`config.mk`:
```
export PLATFORM = ihp-sg13g2
export DESIGN_NAME = reset_seq
export DESIGN_NICKNAME = d
export VERILOG_FILES = /design/src/rtl/reset_seq.sv
export SDC_FILE = /design/constraint.sdc
export NUM_CORES = 1
export LEC_CHECK = 0
export ABC_AREA = 1
export BUFFER_PORTS_ARGS = -buffer_cell sg13g2_buf_2
export CAP_MARGIN = 20
export CELL_PAD_IN_SITES_DETAIL_PLACEMENT = 0
export CELL_PAD_IN_SITES_GLOBAL_PLACEMENT = 1
export CORE_AREA = 35 35 98 101
export DETAILED_ROUTE_END_ITERATION = 8
export DIE_AREA = 0 0 133 136
export MAX_ROUTING_LAYER = Metal4
export PLACE_DENSITY_LB_ADDON = 0.1
export SLEW_MARGIN = 0
export SYNTH_ARGS = -nofsm -noshare
export SYNTH_HDL_FRONTEND = slang
export SYNTH_SLANG_ARGS = --single-unit
```
`constraint.sdc`:
```
create_clock -name clk_i -period 1.15 [get_ports clk_i]
set_input_delay 0.0575 -clock clk_i [delete_from_list [all_inputs] [get_ports clk_i]]
set_output_delay 0.0575 -clock clk_i [all_outputs]
set_load 0.05 [all_outputs]
```
`src/rtl/reset_seq.sv`:
```
// Reset sequencer: synchronised POR, staggered per-channel release, SW reset.
// Optional watchdog enabled by defining RESET_SEQ_WDT_EN.
module reset_seq #(
  parameter int NUM_RESETS     = 3,
  parameter int SYNC_STAGES    = 2,
  parameter int HOLD_CYCLES    = 4,
  parameter int STAGGER_CYCLES = 3,
  parameter int WDT_CYCLES     = 16
) (
  input  logic                  clk_i,
  input  logic                  rst_ni,
  input  logic                  sw_rst_req_i,
  input  logic                  wdt_kick_i,
  output logic [NUM_RESETS-1:0] rst_no,
  output logic                  busy_o,
  output logic [1:0]            cause_o
);
  localparam int MAX_HS =
    (HOLD_CYCLES > STAGGER_CYCLES) ? HOLD_CYCLES : STAGGER_CYCLES;
  localparam int MAX_C =
    (MAX_HS > WDT_CYCLES) ? MAX_HS : WDT_CYCLES;
  localparam int CW = $clog2(MAX_C + 1);

  localparam logic [CW-1:0] HOLD_LAST = CW'(HOLD_CYCLES - 1);
  localparam logic [CW-1:0] STAG_LAST = CW'(STAGGER_CYCLES - 1);
  localparam logic [CW-1:0] CNT_ONE   = CW'(1);

  localparam logic [1:0] CAUSE_POR = 2'b00;
  localparam logic [1:0] CAUSE_SW  = 2'b01;
  localparam logic [1:0] CAUSE_WDT = 2'b10;

  typedef enum logic [1:0] {
    S_RESET,
    S_HOLD,
    S_REL,
    S_RUN
  } state_t;

  state_t                r_state;
  state_t                w_state_nx;
  logic [SYNC_STAGES-1:0] r_sync;
  logic [CW-1:0]         r_cnt;
  logic [CW-1:0]         w_cnt_nx;
  logic [CW-1:0]         w_cnt_inc;
  logic [NUM_RESETS-1:0] r_rst_n;
  logic [NUM_RESETS-1:0] w_rst_n_nx;
  logic [NUM_RESETS-1:0] w_rel;
  logic [1:0]            r_cause;
  logic [1:0]            w_cause_nx;
  logic                  r_busy;
  logic                  w_sync;
  logic                  w_hold_done;
  logic                  w_stag_done;
  logic                  w_kick;
  logic                  w_wdt_fire;
  logic                  w_trig;

`ifdef RESET_SEQ_WDT_EN
  localparam logic [CW-1:0] WDT_LAST = CW'(WDT_CYCLES - 1);
  assign w_kick     = wdt_kick_i;
  assign w_wdt_fire = (r_state == S_RUN) && !wdt_kick_i &&
                      (r_cnt == WDT_LAST);
`else
  logic w_unused_kick;
  assign w_unused_kick = wdt_kick_i;
  assign w_kick        = 1'b0;
  assign w_wdt_fire    = 1'b0;
`endif

  assign w_sync      = r_sync[SYNC_STAGES-1];
  assign w_cnt_inc   = (&r_cnt) ? r_cnt : r_cnt + CNT_ONE;
  assign w_hold_done = (r_cnt >= HOLD_LAST);
  assign w_stag_done = (r_cnt == STAG_LAST);
  assign w_rel       = NUM_RESETS'({r_rst_n, 1'b1});
  assign w_trig      = (r_state != S_RESET) &&
                       (sw_rst_req_i || w_wdt_fire);

  always_ff @(posedge clk_i or negedge rst_ni) begin
    if (!rst_ni) r_sync <= '0;
    else         r_sync <= {r_sync[SYNC_STAGES-2:0], 1'b1};
  end

  always_ff @(posedge clk_i or negedge rst_ni) begin
    if (!rst_ni) r_state <= S_RESET;
    else         r_state <= w_state_nx;
  end

  always_comb begin
    w_state_nx = r_state;
    unique case (r_state)
      S_RESET: if (w_sync) w_state_nx = S_HOLD;
      S_HOLD:
        if (w_hold_done)
          w_state_nx = (&w_rel) ? S_RUN : S_REL;
      S_REL:
        if (w_stag_done && (&w_rel))
          w_state_nx = S_RUN;
      default: w_state_nx = r_state;
    endcase
    if (w_trig) w_state_nx = S_HOLD;
  end

  // The sync-exit edge counts as the first hold cycle, so the first
  // release lands on edge SYNC_STAGES + HOLD_CYCLES.
  always_comb begin
    w_cnt_nx   = r_cnt;
    w_rst_n_nx = r_rst_n;
    w_cause_nx = r_cause;
    unique case (r_state)
      S_RESET: w_cnt_nx = w_sync ? CNT_ONE : '0;
      S_HOLD: begin
        if (w_hold_done) begin
          w_rst_n_nx = w_rel;
          w_cnt_nx   = '0;
        end else begin
          w_cnt_nx = w_cnt_inc;
        end
      end
      S_REL: begin
        if (w_stag_done) begin
          w_rst_n_nx = w_rel;
          w_cnt_nx   = '0;
        end else begin
          w_cnt_nx = w_cnt_inc;
        end
      end
      default: w_cnt_nx = w_kick ? '0 : w_cnt_inc;
    endcase
    if (w_trig) begin
      w_rst_n_nx = '0;
      w_cnt_nx   = '0;
      w_cause_nx = w_wdt_fire ? CAUSE_WDT : CAUSE_SW;
    end
  end

  always_ff @(posedge clk_i or negedge rst_ni) begin
    if (!rst_ni) begin
      r_cnt   <= '0;
      r_rst_n <= '0;
      r_busy  <= 1'b1;
      r_cause <= CAUSE_POR;
    end else begin
      r_cnt   <= w_cnt_nx;
      r_rst_n <= w_rst_n_nx;
      r_busy  <= ~&w_rst_n_nx;
      r_cause <= w_cause_nx;
    end
  end

  assign rst_no  = r_rst_n;
  assign busy_o  = r_busy;
  assign cause_o = r_cause;

endmodule

```
### Word level (Yosys, flattened, before mapping)

Index checks and enable logic that the tools add are counted.

* flip-flop bits (word level): 14
* bits of input ports: 4
* output and inout bits: 6

* add/subtract/negate cells: 1
* magnitude comparators: 1
* equal/unequal tests: 6
* muxes and demuxes: 16
* reduce and logical (&&, ||, !) cells: 10

Operator list (number)
* 2-to-1 mux 5 bit: 4
* case mux 5 bit (3 select lines): 1
* 2-to-1 mux 3 bit: 3
* inequality test 3 bit (second input constant): 3
* 2-to-1 mux 2 bit: 4
* case mux 2 bit (3 select lines): 1
* case mux 3 bit (2 select lines): 1
* adder 5 x 1 -> 5 bit (second input constant): 1
* == test 5 x 2 -> 1 bit (second input constant): 1
* greater-or-equal comparator 5 x 2 -> 1 bit (second input constant): 1
* AND reduction 5 bit: 1
* AND reduction 4 bit: 1
* nonzero test 4 bit: 1
* AND reduction 3 bit: 1
* == test 2 x 1 -> 1 bit (second input constant): 1
* == test 2 bit (second input constant): 1
* logical AND 1 bit: 2
* zero test 2 bit: 1
* 2-to-1 mux 1 bit: 2
* AND reduction 2 bit: 1
* nonzero test 2 bit: 1
* zero test 1 bit: 1

### Logic depth before layout (Yosys ltp)

Gate-level depths: netlist of the first run.

* word-level depth: 6
* depth in mapped cells: 8

### Worst setup path after synthesis of the first run

OpenSTA, ideal clock, no wires.

* kind: register -> register
* start: reg r_rst_n[0], in the netlist rst_no[0]
* end: reg r_state[0]
* library setup time: 0.119 ns
* arrival: 0.749 ns
* slack: 0.282 ns
* cell stages (with the launch flop): 8
* buffers on the path: 0
* cells stage by stage: dfrbpq_1 -> nand2_1 -> nand2_1 -> nand3_1 -> nand2_2 -> nand2_2 -> nand2_1 -> nand2_1

* cells in the longest elaborated chain, start to end: 5
* elaborated cells between the ends (all ways): 8

Ends and longest elaborated chain
* from (decl): line 45 `logic [NUM_RESETS-1:0] r_rst_n;`
* from (signal assigned): line 144 `r_rst_n <= w_rst_n_nx;`
* AND reduction 2 bit (*): line 94, 96
* 2-to-1 mux 1 bit: line 94 `w_state_nx = (&w_rel) ? S_RUN : S_REL;`
* 2-to-1 mux 2 bit: line 93 `if (w_hold_done)`
* case mux 2 bit (3 select lines): line 90 `unique case (r_state)`
* 2-to-1 mux 2 bit: line 100 `if (w_trig) w_state_nx = S_HOLD;`
* to (signal assigned): line 85 `else r_state <= w_state_nx;`
* to (decl): line 39 `state_t r_state;`

Every way passes the cells marked *; elsewhere a longest branch is shown, timed or not. The select of a mux whose other input is x is not followed.
A chain may end at the register's enable or synchronous reset.

### Final worst setup path of the first run

* start: reg r_cnt[0]
* end: reg r_cnt[1]

* cells in the longest elaborated chain, start to end: 5
* elaborated cells between the ends (all ways): 9

Ends and longest elaborated chain
* from (decl): line 42 `logic [CW-1:0] r_cnt;`
* from (signal assigned): line 143 `r_cnt <= w_cnt_nx;`
* adder 5 x 1 -> 5 bit or AND reduction 5 bit (tied branches): line 71 `assign w_cnt_inc = (&r_cnt) ? r_cnt : r_cnt + CNT_ONE;`
* 2-to-1 mux 5 bit: line 71
* 2-to-1 mux 5 bit (on tied branches): line 120, 112
* case mux 5 bit (3 select lines) (*): line 109 `unique case (r_state)`
* 2-to-1 mux 5 bit (*): line 129 `if (w_trig) begin`
* via w_cnt_nx[1]: line 43 `logic [CW-1:0] w_cnt_nx;`

Mark *: on every way through the listed nets, which the timed path passes. The rest lies on a longest branch.

==> results_dict.tcl, run 1 <==
set metrics [dict create \
    synth_area_leaders "dfrbpq_1, nand2_1, nand3_1" \
    hold_viol_final 0 \
    hold_path.class "in -> async" \
    slowest_stage "dfrbpq_1" \
    htree_levels 1 \
    hold_slack_ns 0.116 \
    rsz0062_at_grt "false" \
    wl_metal4_microns 17 \
    powerDensity_nw_per_um2 1040 \
    cts_buffer_depth 2 \
    timing.final.crit_period_ns 0.989 \
    slew-limit-headroom_pct 90.1 \
    synth_top_cell_by_area "dfrbpq_1" \
    cp-end-kind "register" \
    r2r-start "r_cnt[0]" \
    vias 529 \
    cap_viol_max_count 0 \
    dieArea_sq_um 18100 \
    tap-cell-count 0 \
    cts_tree "built" \
    drt-total-wl_mm 2.05 \
    rows 16 \
    grt_remaining_overflow 0 \
    cts_buffers 3 \
    pre_cts_slack_ns 0.199 \
    ios 10 \
    synthFlopType "dfrbpq_1" \
    stdcell_count 95 \
    place.gp.congestion 0.587 \
    insertion_delay_ns 0.17 \
    ys_seq_area_share_pct 53.0 \
    syn_inst 84 \
    ys_types 22 \
    start_kind "register" \
    yosysMostFrequentCell "nand2_1" \
    placed_cell_area_sq_um 1360 \
    fin_nets 101 \
    cts.repair.resized 0 \
    critPathKind "reg -> reg" \
    dp_hpwl_mm 1.63 \
    place_inst 92 \
    fp.dieH_microns 136 \
    port_buffers 7 \
    synth_top_area_share_pct 53.0 \
    path_cells "nand2_2 > inv_1 > nand3_1 > nand2b_1 > a221oi_1" \
    fill_cells 246 \
    wl_metal2_mm 1.04 \
    core_area_sq_um 3800 \
    cts_sinks 14 \
    initial_core_util_pct 34.0 \
    required_ns 1.18 \
    tightestPinTransition_ns 0.248 \
    timing.final.ws_setup_ns 0.161 \
    grt_usage_pct 2.21 \
    synth_common_cells "nand2_1, dfrbpq_1, nand3_1, inv_1, nand2_2" \
    die_width_microns 133 \
    cts_hold_buf 0 \
    drv_fanout 0 \
    cp_max_fo 4 \
    grt_antenna_before_repair 0 \
    slowest_delay_ns 0.24 \
    cts_setup_buffers 0 \
    p_leak_nw 156 \
    clkTransAtPathRegs_ns 0.08 \
    num_antenna_cells 0 \
    synth_area_sq_um 1290 \
    synth_warnings 1 \
    drt_iter0_drc 13 \
    status "finished, final reports clean" \
    drive_above_1_share_pct 24.2 \
    vias_per_cell 5.57 \
    ys_ff_latch 14 \
    setup_tns_ns 0 \
    dr.pass1.iters 3 \
    setup_viol 0 \
    grt_max_degree 9 \
    grt_pass1_wl_mm 3.15 \
    max_freq_ghz 1.01 \
    ant_nets 0 \
    fin_crit_sh_pct 86.0 \
    final_max_slew_viol_count 0 \
    wire_per_inst_microns 21.6 \
    drc 0 \
    syn-num-nets 88 \
    grt_pass1_vias 568 \
    wl_metal3_microns 997 \
    syn_to_final_growth_pct 7.57 \
    fin_skew_ns 0.00145 \
    clockRootBuffer "buf_2" \
    vdd_drop_max_v 0.00536 \
    avgSynthCellArea_sq_um 15.4 \
    crit_start "r_cnt[0]" \
    stdcell_area_sq_um 1390 \
    arrival_ns 1.02 \
]
[stage by stage]
stage / power [W] / util [%]
finish: 0.00145 / 36.6
global route: 0.00154 / 36.6
CTS: 0.00147 / 36.6
detailed placement: 0.00133 / 35.9
global placement: 0.00133 / 35.9
floorplan: 0.00121 / -
[cells in the final DEF (no fill, tap or decap), drive strengths merged]
master	instances
inv	11
a21oi	6
tielo	1
nor3	2
nor2	4
nand2	23
tiehi	1
dfrbpq	14
nor2b	1
nand2b	3
or2	1
xnor2	1
nand3	10
nand3b	1
o21ai	2
buf	12
xor2	1
a221oi	1
[critical path: cells and delay by family, from the launching register on]
family / cells / cell delay [ns]
AND/OR/NAND/NOR: 3 / 0.38
flip-flops: 1 / 0.24
AO/OA/AOI/OAI: 1 / 0.16
buffers and inverters: 1 / 0.06
[cells by family after synthesis]
kind of cell    synth area share (%)
compound gates                  6.73
xor+xnor                        2.24
buf+inv                         5.47
flops                           53.0
other cells                     1.12
simple gates                    31.4
[layer usage]
| layer | share of wire, % | track usage (%) | up-vias |
|---|---|---|---|
| Metal5 | 0 | - | - |
| Metal4 | 0.83 | 0 | 0 |
| Metal1 | - | - | 296 |
| Metal2 | 51 | 3.55 | 229 |
| Metal3 | 49 | 2.87 | 4 |
[where the power goes]
part / internal [W] / switching [W] / total [W]
Combinational: 0.000162 / 0.000290 / 0.000452
Clock: 0.0000526 / 0.0000926 / 0.000145
Sequential: 0.000792 / 0.0000631 / 0.000856
Total: 0.00101 / 0.000446 / 0.00145
[final timing paths]
kind | end | slack, ns | depth (start not counted)
worst min-delay path | r_sync[0] | 0.12 | 1
worst min register to register | r_sync[1] | 0.21 | 0
worst max-delay path | r_cnt[1] | 0.16 | 5
worst max register to register | r_cnt[1] | 0.16 | 5
min in group clk_i | r_cnt[2] | 0.17 | 4
max in group asynchronous | r_cnt[2] | 0.71 | 2
[flip-flops by register name, summed over array words and instances, names as in the netlist]
signal / cells
r_cnt: 5
rst_no: 3
r_state: 2
r_sync: 2
busy_o: 1
cause_o: 1
[area by class of cell]
| class | count | area, sq um | area share [%] |
|---|---|---|---|
| multi-input combinational | 56 | 523 | 37.5 |
| timing repair buffer | 9 | 78.0 | 5.61 |
| inverter | 11 | 63.5 | 4.56 |
| tie | 2 | 14.5 | 1.04 |
| clock buffer | 3 | 27.2 | 1.96 |
| sequential | 14 | 686 | 49.3 |
No activity file was read; power rests on OpenSTA's default activity.
==> run 2, diff against run 1 <==
--- a/config.mk
+++ b/config.mk
@@ -14,7 +14,7 @@
 export DETAILED_ROUTE_END_ITERATION = 8
 export DIE_AREA = 0 0 133 136
 export MAX_ROUTING_LAYER = Metal4
-export PLACE_DENSITY_LB_ADDON = 0.1
+export PLACE_DENSITY = 0.7
 export SLEW_MARGIN = 0
 export SYNTH_ARGS = -nofsm -noshare
 export SYNTH_HDL_FRONTEND = slang
==> run 2 against run 1 <==
  * Critical path depth rose by 1
  * Power fell by 0.67%
  * Largest cell class unchanged
  * Maximum frequency rose by 2.2%
  * Global-route usage barely moved
  * Critical path type unchanged
  * Sequential cell count unchanged
  * Register-to-register slack improved by 0.02 ns
  * Via count decreased by 0.57%
  * Largest power group unchanged
  * Hold slack better by 0.0028 ns
==> results_dict.tcl, run 2 (synthesis gave the netlist of run 1 again) <==
set metrics [dict create \
    cp_max_fo 6 \
    cts_tree "built" \
    insertion_delay_ns 0.17 \
    hold_viol_final 0 \
    dp_hpwl_mm 1.58 \
    cts_buffers 3 \
    stdcell_count 94 \
    fill_cells 239 \
    cp-end-kind "register" \
    place.gp.congestion 0.576 \
    regMostFlops "r_cnt" \
    tightestPinTransition_ns 0.226 \
    wire_per_inst_microns 20.8 \
    fin_skew_ns 0.00238 \
    syn_to_final_growth_pct 7.01 \
    cts.repair.resized 0 \
    vias_per_cell 5.60 \
    core_area_sq_um 3800 \
    htree_levels 1 \
    drt-total-wl_mm 1.96 \
    vias 526 \
    cpMostUsedCell "inv_1" \
    fp.dieH_microns 136 \
    die_width_microns 133 \
    slew-limit-headroom_pct 91.0 \
    required_ns 1.21 \
    grt_remaining_overflow 0 \
    clockRootBuffer "buf_2" \
    num_antenna_cells 0 \
    timing.final.ws_setup_ns 0.182 \
    drc 0 \
    drt_iter0_drc 7 \
    setup_viol 0 \
    final_cell_mix "nand2_1, dfrbpq_1, nand3_1, buf_2, inv_1" \
    powerDensity_nw_per_um2 1040 \
    drive_above_1_share_pct 24.5 \
    setup_tns_ns 0 \
    stdcell_area_sq_um 1380 \
    start_kind "register" \
    placed_cell_area_sq_um 1360 \
    initial_core_util_pct 34.0 \
    vdd_drop_max_v 0.00532 \
    largest_reg_flops 5 \
    critPathKind "reg -> reg" \
    ant_nets 0 \
    hold_path.class "in -> async" \
    grt_max_degree 9 \
    cts_setup_buffers 0 \
    port_buffers 7 \
    p_leak_nw 158 \
    place_inst 91 \
    pre_cts_slack_ns 0.198 \
    status "finished, final reports clean" \
    slowest_delay_ns 0.25 \
    max_freq_ghz 1.03 \
    layout_commonest_cell "nand2_1" \
    cts_sinks 14 \
    tap-cell-count 0 \
    grt_usage_pct 2.18 \
    grt_pass1_wl_mm 3.07 \
    dieArea_sq_um 18100 \
    slowest_stage "dfrbpq_1" \
    cap_viol_max_count 0 \
    arrival_ns 1.03 \
    grt_antenna_before_repair 0 \
    fin_nets 100 \
    clkTransAtPathRegs_ns 0.07 \
    final_max_slew_viol_count 0 \
    cts_buffer_depth 2 \
    path_cells "inv_1 > a21oi_1 > inv_1 > nand2_2 > nand3_1 > nand2_1" \
    rsz0062_at_grt "false" \
    ios 10 \
    dr.pass1.iters 4 \
    cts_hold_buf 0 \
    grt_pass1_vias 550 \
    rows 16 \
    fin_crit_sh_pct 84.2 \
    drv_fanout 0 \
    timing.final.crit_period_ns 0.968 \
]
==> run 2: worst paths after layout <==
kind / start / to / slack (ns) / cells after the start
max: r_state[0] / r_state[0] / 0.18 / 6
min: rst_ni / cause_o[0] / 0.12 / 1
max reg2reg: r_state[0] / r_state[0] / 0.18 / 6
min reg2reg: r_sync[0] / r_sync[1] / 0.20 / 0
max in group asynchronous: rst_ni / r_cnt[4] / 0.73 / 2
min in group clk_i: sw_rst_req_i / r_cnt[2] / 0.16 / 4
==> run 2: area by class of cell <==
class                   instances  area, sq um  share of cell area [%]
inverters                      11         63.5                    4.59
multi-input cells              56          523                    37.7
flip-flops and latches         14          686                    49.5
clock buffers                   3         27.2                    1.97
repair buffers                  8         70.8                    5.11
tie cells                       2         14.5                    1.05
==> run 2: through the flow <==
stage,util [%],hold slack (ns),power (W)
finish,36.4,0.119,0.00144
detailed placement,35.7,0.184,0.00132
floorplan,-,0.155,0.00121
CTS,36.4,0.116,0.00146
global placement,35.7,0.184,0.00132
global route,36.4,0.113,0.00152
==> run 2: power by group <==
part / switching (W) / internal, W / total, W
Clock: 0.0000889 / 0.0000525 / 0.000142
Combinational: 0.000289 / 0.000159 / 0.000448
Sequential: 0.0000606 / 0.000793 / 0.000854
==> run 2: critical path, delay by kind of cell, from the launching register on <==
kind	cells	cell delay, ns
AND/OR/NAND/NOR	3	0.20
AO/OA/AOI/OAI	1	0.16
flip-flops	1	0.25
buffers and inverters	2	0.25
==> run 2: per-layer routing <==
metal / share of wire, % / up-vias / global-route usage (%) / routed length (microns)
Metal5: 0 / - / - / 0
Metal4: 0.72 / 0 / 0 / 14
Metal3: 47 / 4 / 2.93 / 930
Metal2: 52 / 227 / 3.37 / 1010
Metal1: - / 295 / - / -
==> run 3, diff against run 2 <==
==> constraint.sdc (replaced) <==
create_clock -name clk_i -period 0.9 [get_ports clk_i]
set_input_delay 0.045 -clock clk_i [delete_from_list [all_inputs] [get_ports clk_i]]
set_output_delay 0.045 -clock clk_i [all_outputs]
set_load 0.05 [all_outputs]
==> run 3 against run 2 <==
  * The flow now finishes with violations (setup timing)
  * Register-to-register slack got worse by 0.18 ns
  * Maximum frequency increased by 7.4%
  * First-iteration DRC count decreased by 43%
  * Critical endpoint is now r_state[1]
==> results_dict.tcl, run 3 (synthesis gave the netlist of run 1 again) <==
set metrics [dict create \
    vdd_drop_max_v 0.0101 \
    cts_buffers 3 \
    pwr-share-comb_pct 34.4 \
    die_width_microns 133 \
    hold_path.class "in -> async" \
    required_ns 0.97 \
    clockRootBuffer "buf_2" \
    drc 0 \
    grt_remaining_overflow 0 \
    dp_hpwl_mm 1.71 \
    cp_max_fo 4 \
    fin_nets 122 \
    cts_sinks 14 \
    swShare_pct 31.0 \
    grt_max_degree 9 \
    ant_nets 0 \
    dr.pass1.iters 4 \
    slew-limit-headroom_pct 94.1 \
    vias_per_cell 5.24 \
    drt-total-wl_mm 2.26 \
    fp.dieH_microns 136 \
    setup_viol 1 \
    vias 608 \
    critPathKind "reg -> reg" \
    placed_cell_area_sq_um 1470 \
    violations "setup timing" \
    hold_viol_final 0 \
    fin_crit_sh_pct 100 \
    tightestPinTransition_ns 0.148 \
    powerDensity_nw_per_um2 1250 \
    max_freq_ghz 1.11 \
    drv_fanout 0 \
    grt_antenna_before_repair 0 \
    syn_to_final_growth_pct 21.7 \
    port_buffers 7 \
    num_antenna_cells 0 \
    ios 10 \
    final_max_slew_viol_count 0 \
    clkTransAtPathRegs_ns 0.08 \
    cpLargestDelayFamily "simple AND/OR/NAND/NOR gates" \
    cts_hold_buf 0 \
    start_kind "register" \
    p_sw_w 0.000611 \
    rrSetupSlack_ns -0.0009 \
    p_leak_nw 141 \
    rsz0062_at_grt "true" \
    cts_tree "built" \
    dieArea_sq_um 18100 \
    largest_reg_flops 5 \
    stdcell_area_sq_um 1570 \
    crit_buf_inv 0 \
    r2r-start "r_cnt[2]" \
    fin_skew_ns 0.00438 \
    power_w 0.00197 \
    place.gp.congestion 0.581 \
    cap_viol_max_count 0 \
    initial_core_util_pct 34.0 \
    regMostFlops "r_cnt" \
    wire_per_inst_microns 19.5 \
    p_seq_share_pct 56.1 \
    grt_pass1_vias 619 \
    rows 16 \
    timing.final.crit_period_ns 0.901 \
    tap-cell-count 0 \
    drive_above_1_share_pct 29.3 \
    grt_pass1_wl_mm 3.36 \
    drt_iter0_drc 4 \
    final_cell_mix "buf_1, nand2_1, buf_2" \
    cts_buffer_depth 2 \
    r2r-end "r_state[1]" \
    timing.final.ws_setup_ns -0.000899 \
    power.internal_w 0.00136 \
    p_clk_share_pct 9.5 \
    core_area_sq_um 3800 \
    slowest_stage "dfrbpq_2" \
    arrival_ns 0.98 \
    path_cells "nor3_2 > nand2_1 > nand2_2 > nand3_1 > nand2_2 > nand2_2 > nand2_1 > nand2_1" \
    status "finished with violations" \
    htree_levels 1 \
    grt_usage_pct 2.38 \
    r2r_cells 8 \
    cp-end-kind "register" \
    layout_commonest_cell "buf_1" \
    slowest_delay_ns 0.21 \
    insertion_delay_ns 0.18 \
]
-- run 3: worst reg2reg max path, delay by kind of cell (launching register included) --
family / cells / stage delay, ns
flip-flops: 1 / 0.21
AND/OR/NAND/NOR: 8 / 0.59
-- run 3: stage by stage --
step | instances | TNS [ns] | hold slack (ns) | util [%] | worst slack (ns)
2_1_floorplan | 84 | 0 | 0.142 | - | 0.0320
3_3_place_gp | 106 | 0 | 0.185 | 38.6 | 0.0153
3_5_place_dp | 106 | 0 | 0.187 | 38.6 | 0.00119
4_1_cts | 110 | 0 | 0.0972 | 39.6 | 0.00260
5_1_grt | 116 | -0.380 | 0.100 | 41.4 | -0.0917
6_report | 116 | -0.000899 | 0.0967 | 41.4 | -0.000899
-- run 3: repair_timing --
item | 4_1_cts | 5_1_grt
setup buffers | 1 | 6
pin swaps | 3 | 3
endpoints found under the setup margin | 5 | 8
resized for setup | 3 | 7
-- run 3: how the worst max path moves through the flow --
stage                          start         end  cells past startpoint
after global routing        r_cnt[4]  r_state[1]                      8
final                       r_cnt[2]  r_state[1]                      8
after detailed placement    r_cnt[2]  r_state[0]                      8
after CTS                 r_state[1]  r_state[0]                      9
after global placement      r_cnt[2]  r_state[0]                      8
after floorplan            rst_no[0]  r_state[0]                      7
-- run 3: layer usage --
layer / track usage (%) / wire length, microns / part of all wire, % / vias up
Metal4: 0 / 8 / 0.35 / 0
Metal3: 3.09 / 974 / 43 / 2
Metal2: 3.83 / 1280 / 57 / 267
Metal5: - / 0 / 0 / -
Metal1: - / - / - / 339
-- run 3: area by class of cell --
type                    count  area, sq um
fillers                   261         2230
flip-flops and latches     14          697
multi-input cells          56          541
repair buffers             30          232
inverters                  11         63.5
clock buffers               3         27.2
tie cells                   2         14.5
-- run 3: power groups by stage --
| stage | clock network [W] | logic, W | registers [W] |
|---|---|---|---|
| floorplan | 0 | 0.000370 | 0.00118 |
| detailed placement | 0 | 0.000647 | 0.00111 |
| global placement | 0 | 0.000644 | 0.00110 |
| CTS | 0.000195 | 0.000655 | 0.00110 |
| global route | 0.000204 | 0.000749 | 0.00112 |
| finish | 0.000188 | 0.000678 | 0.00111 |
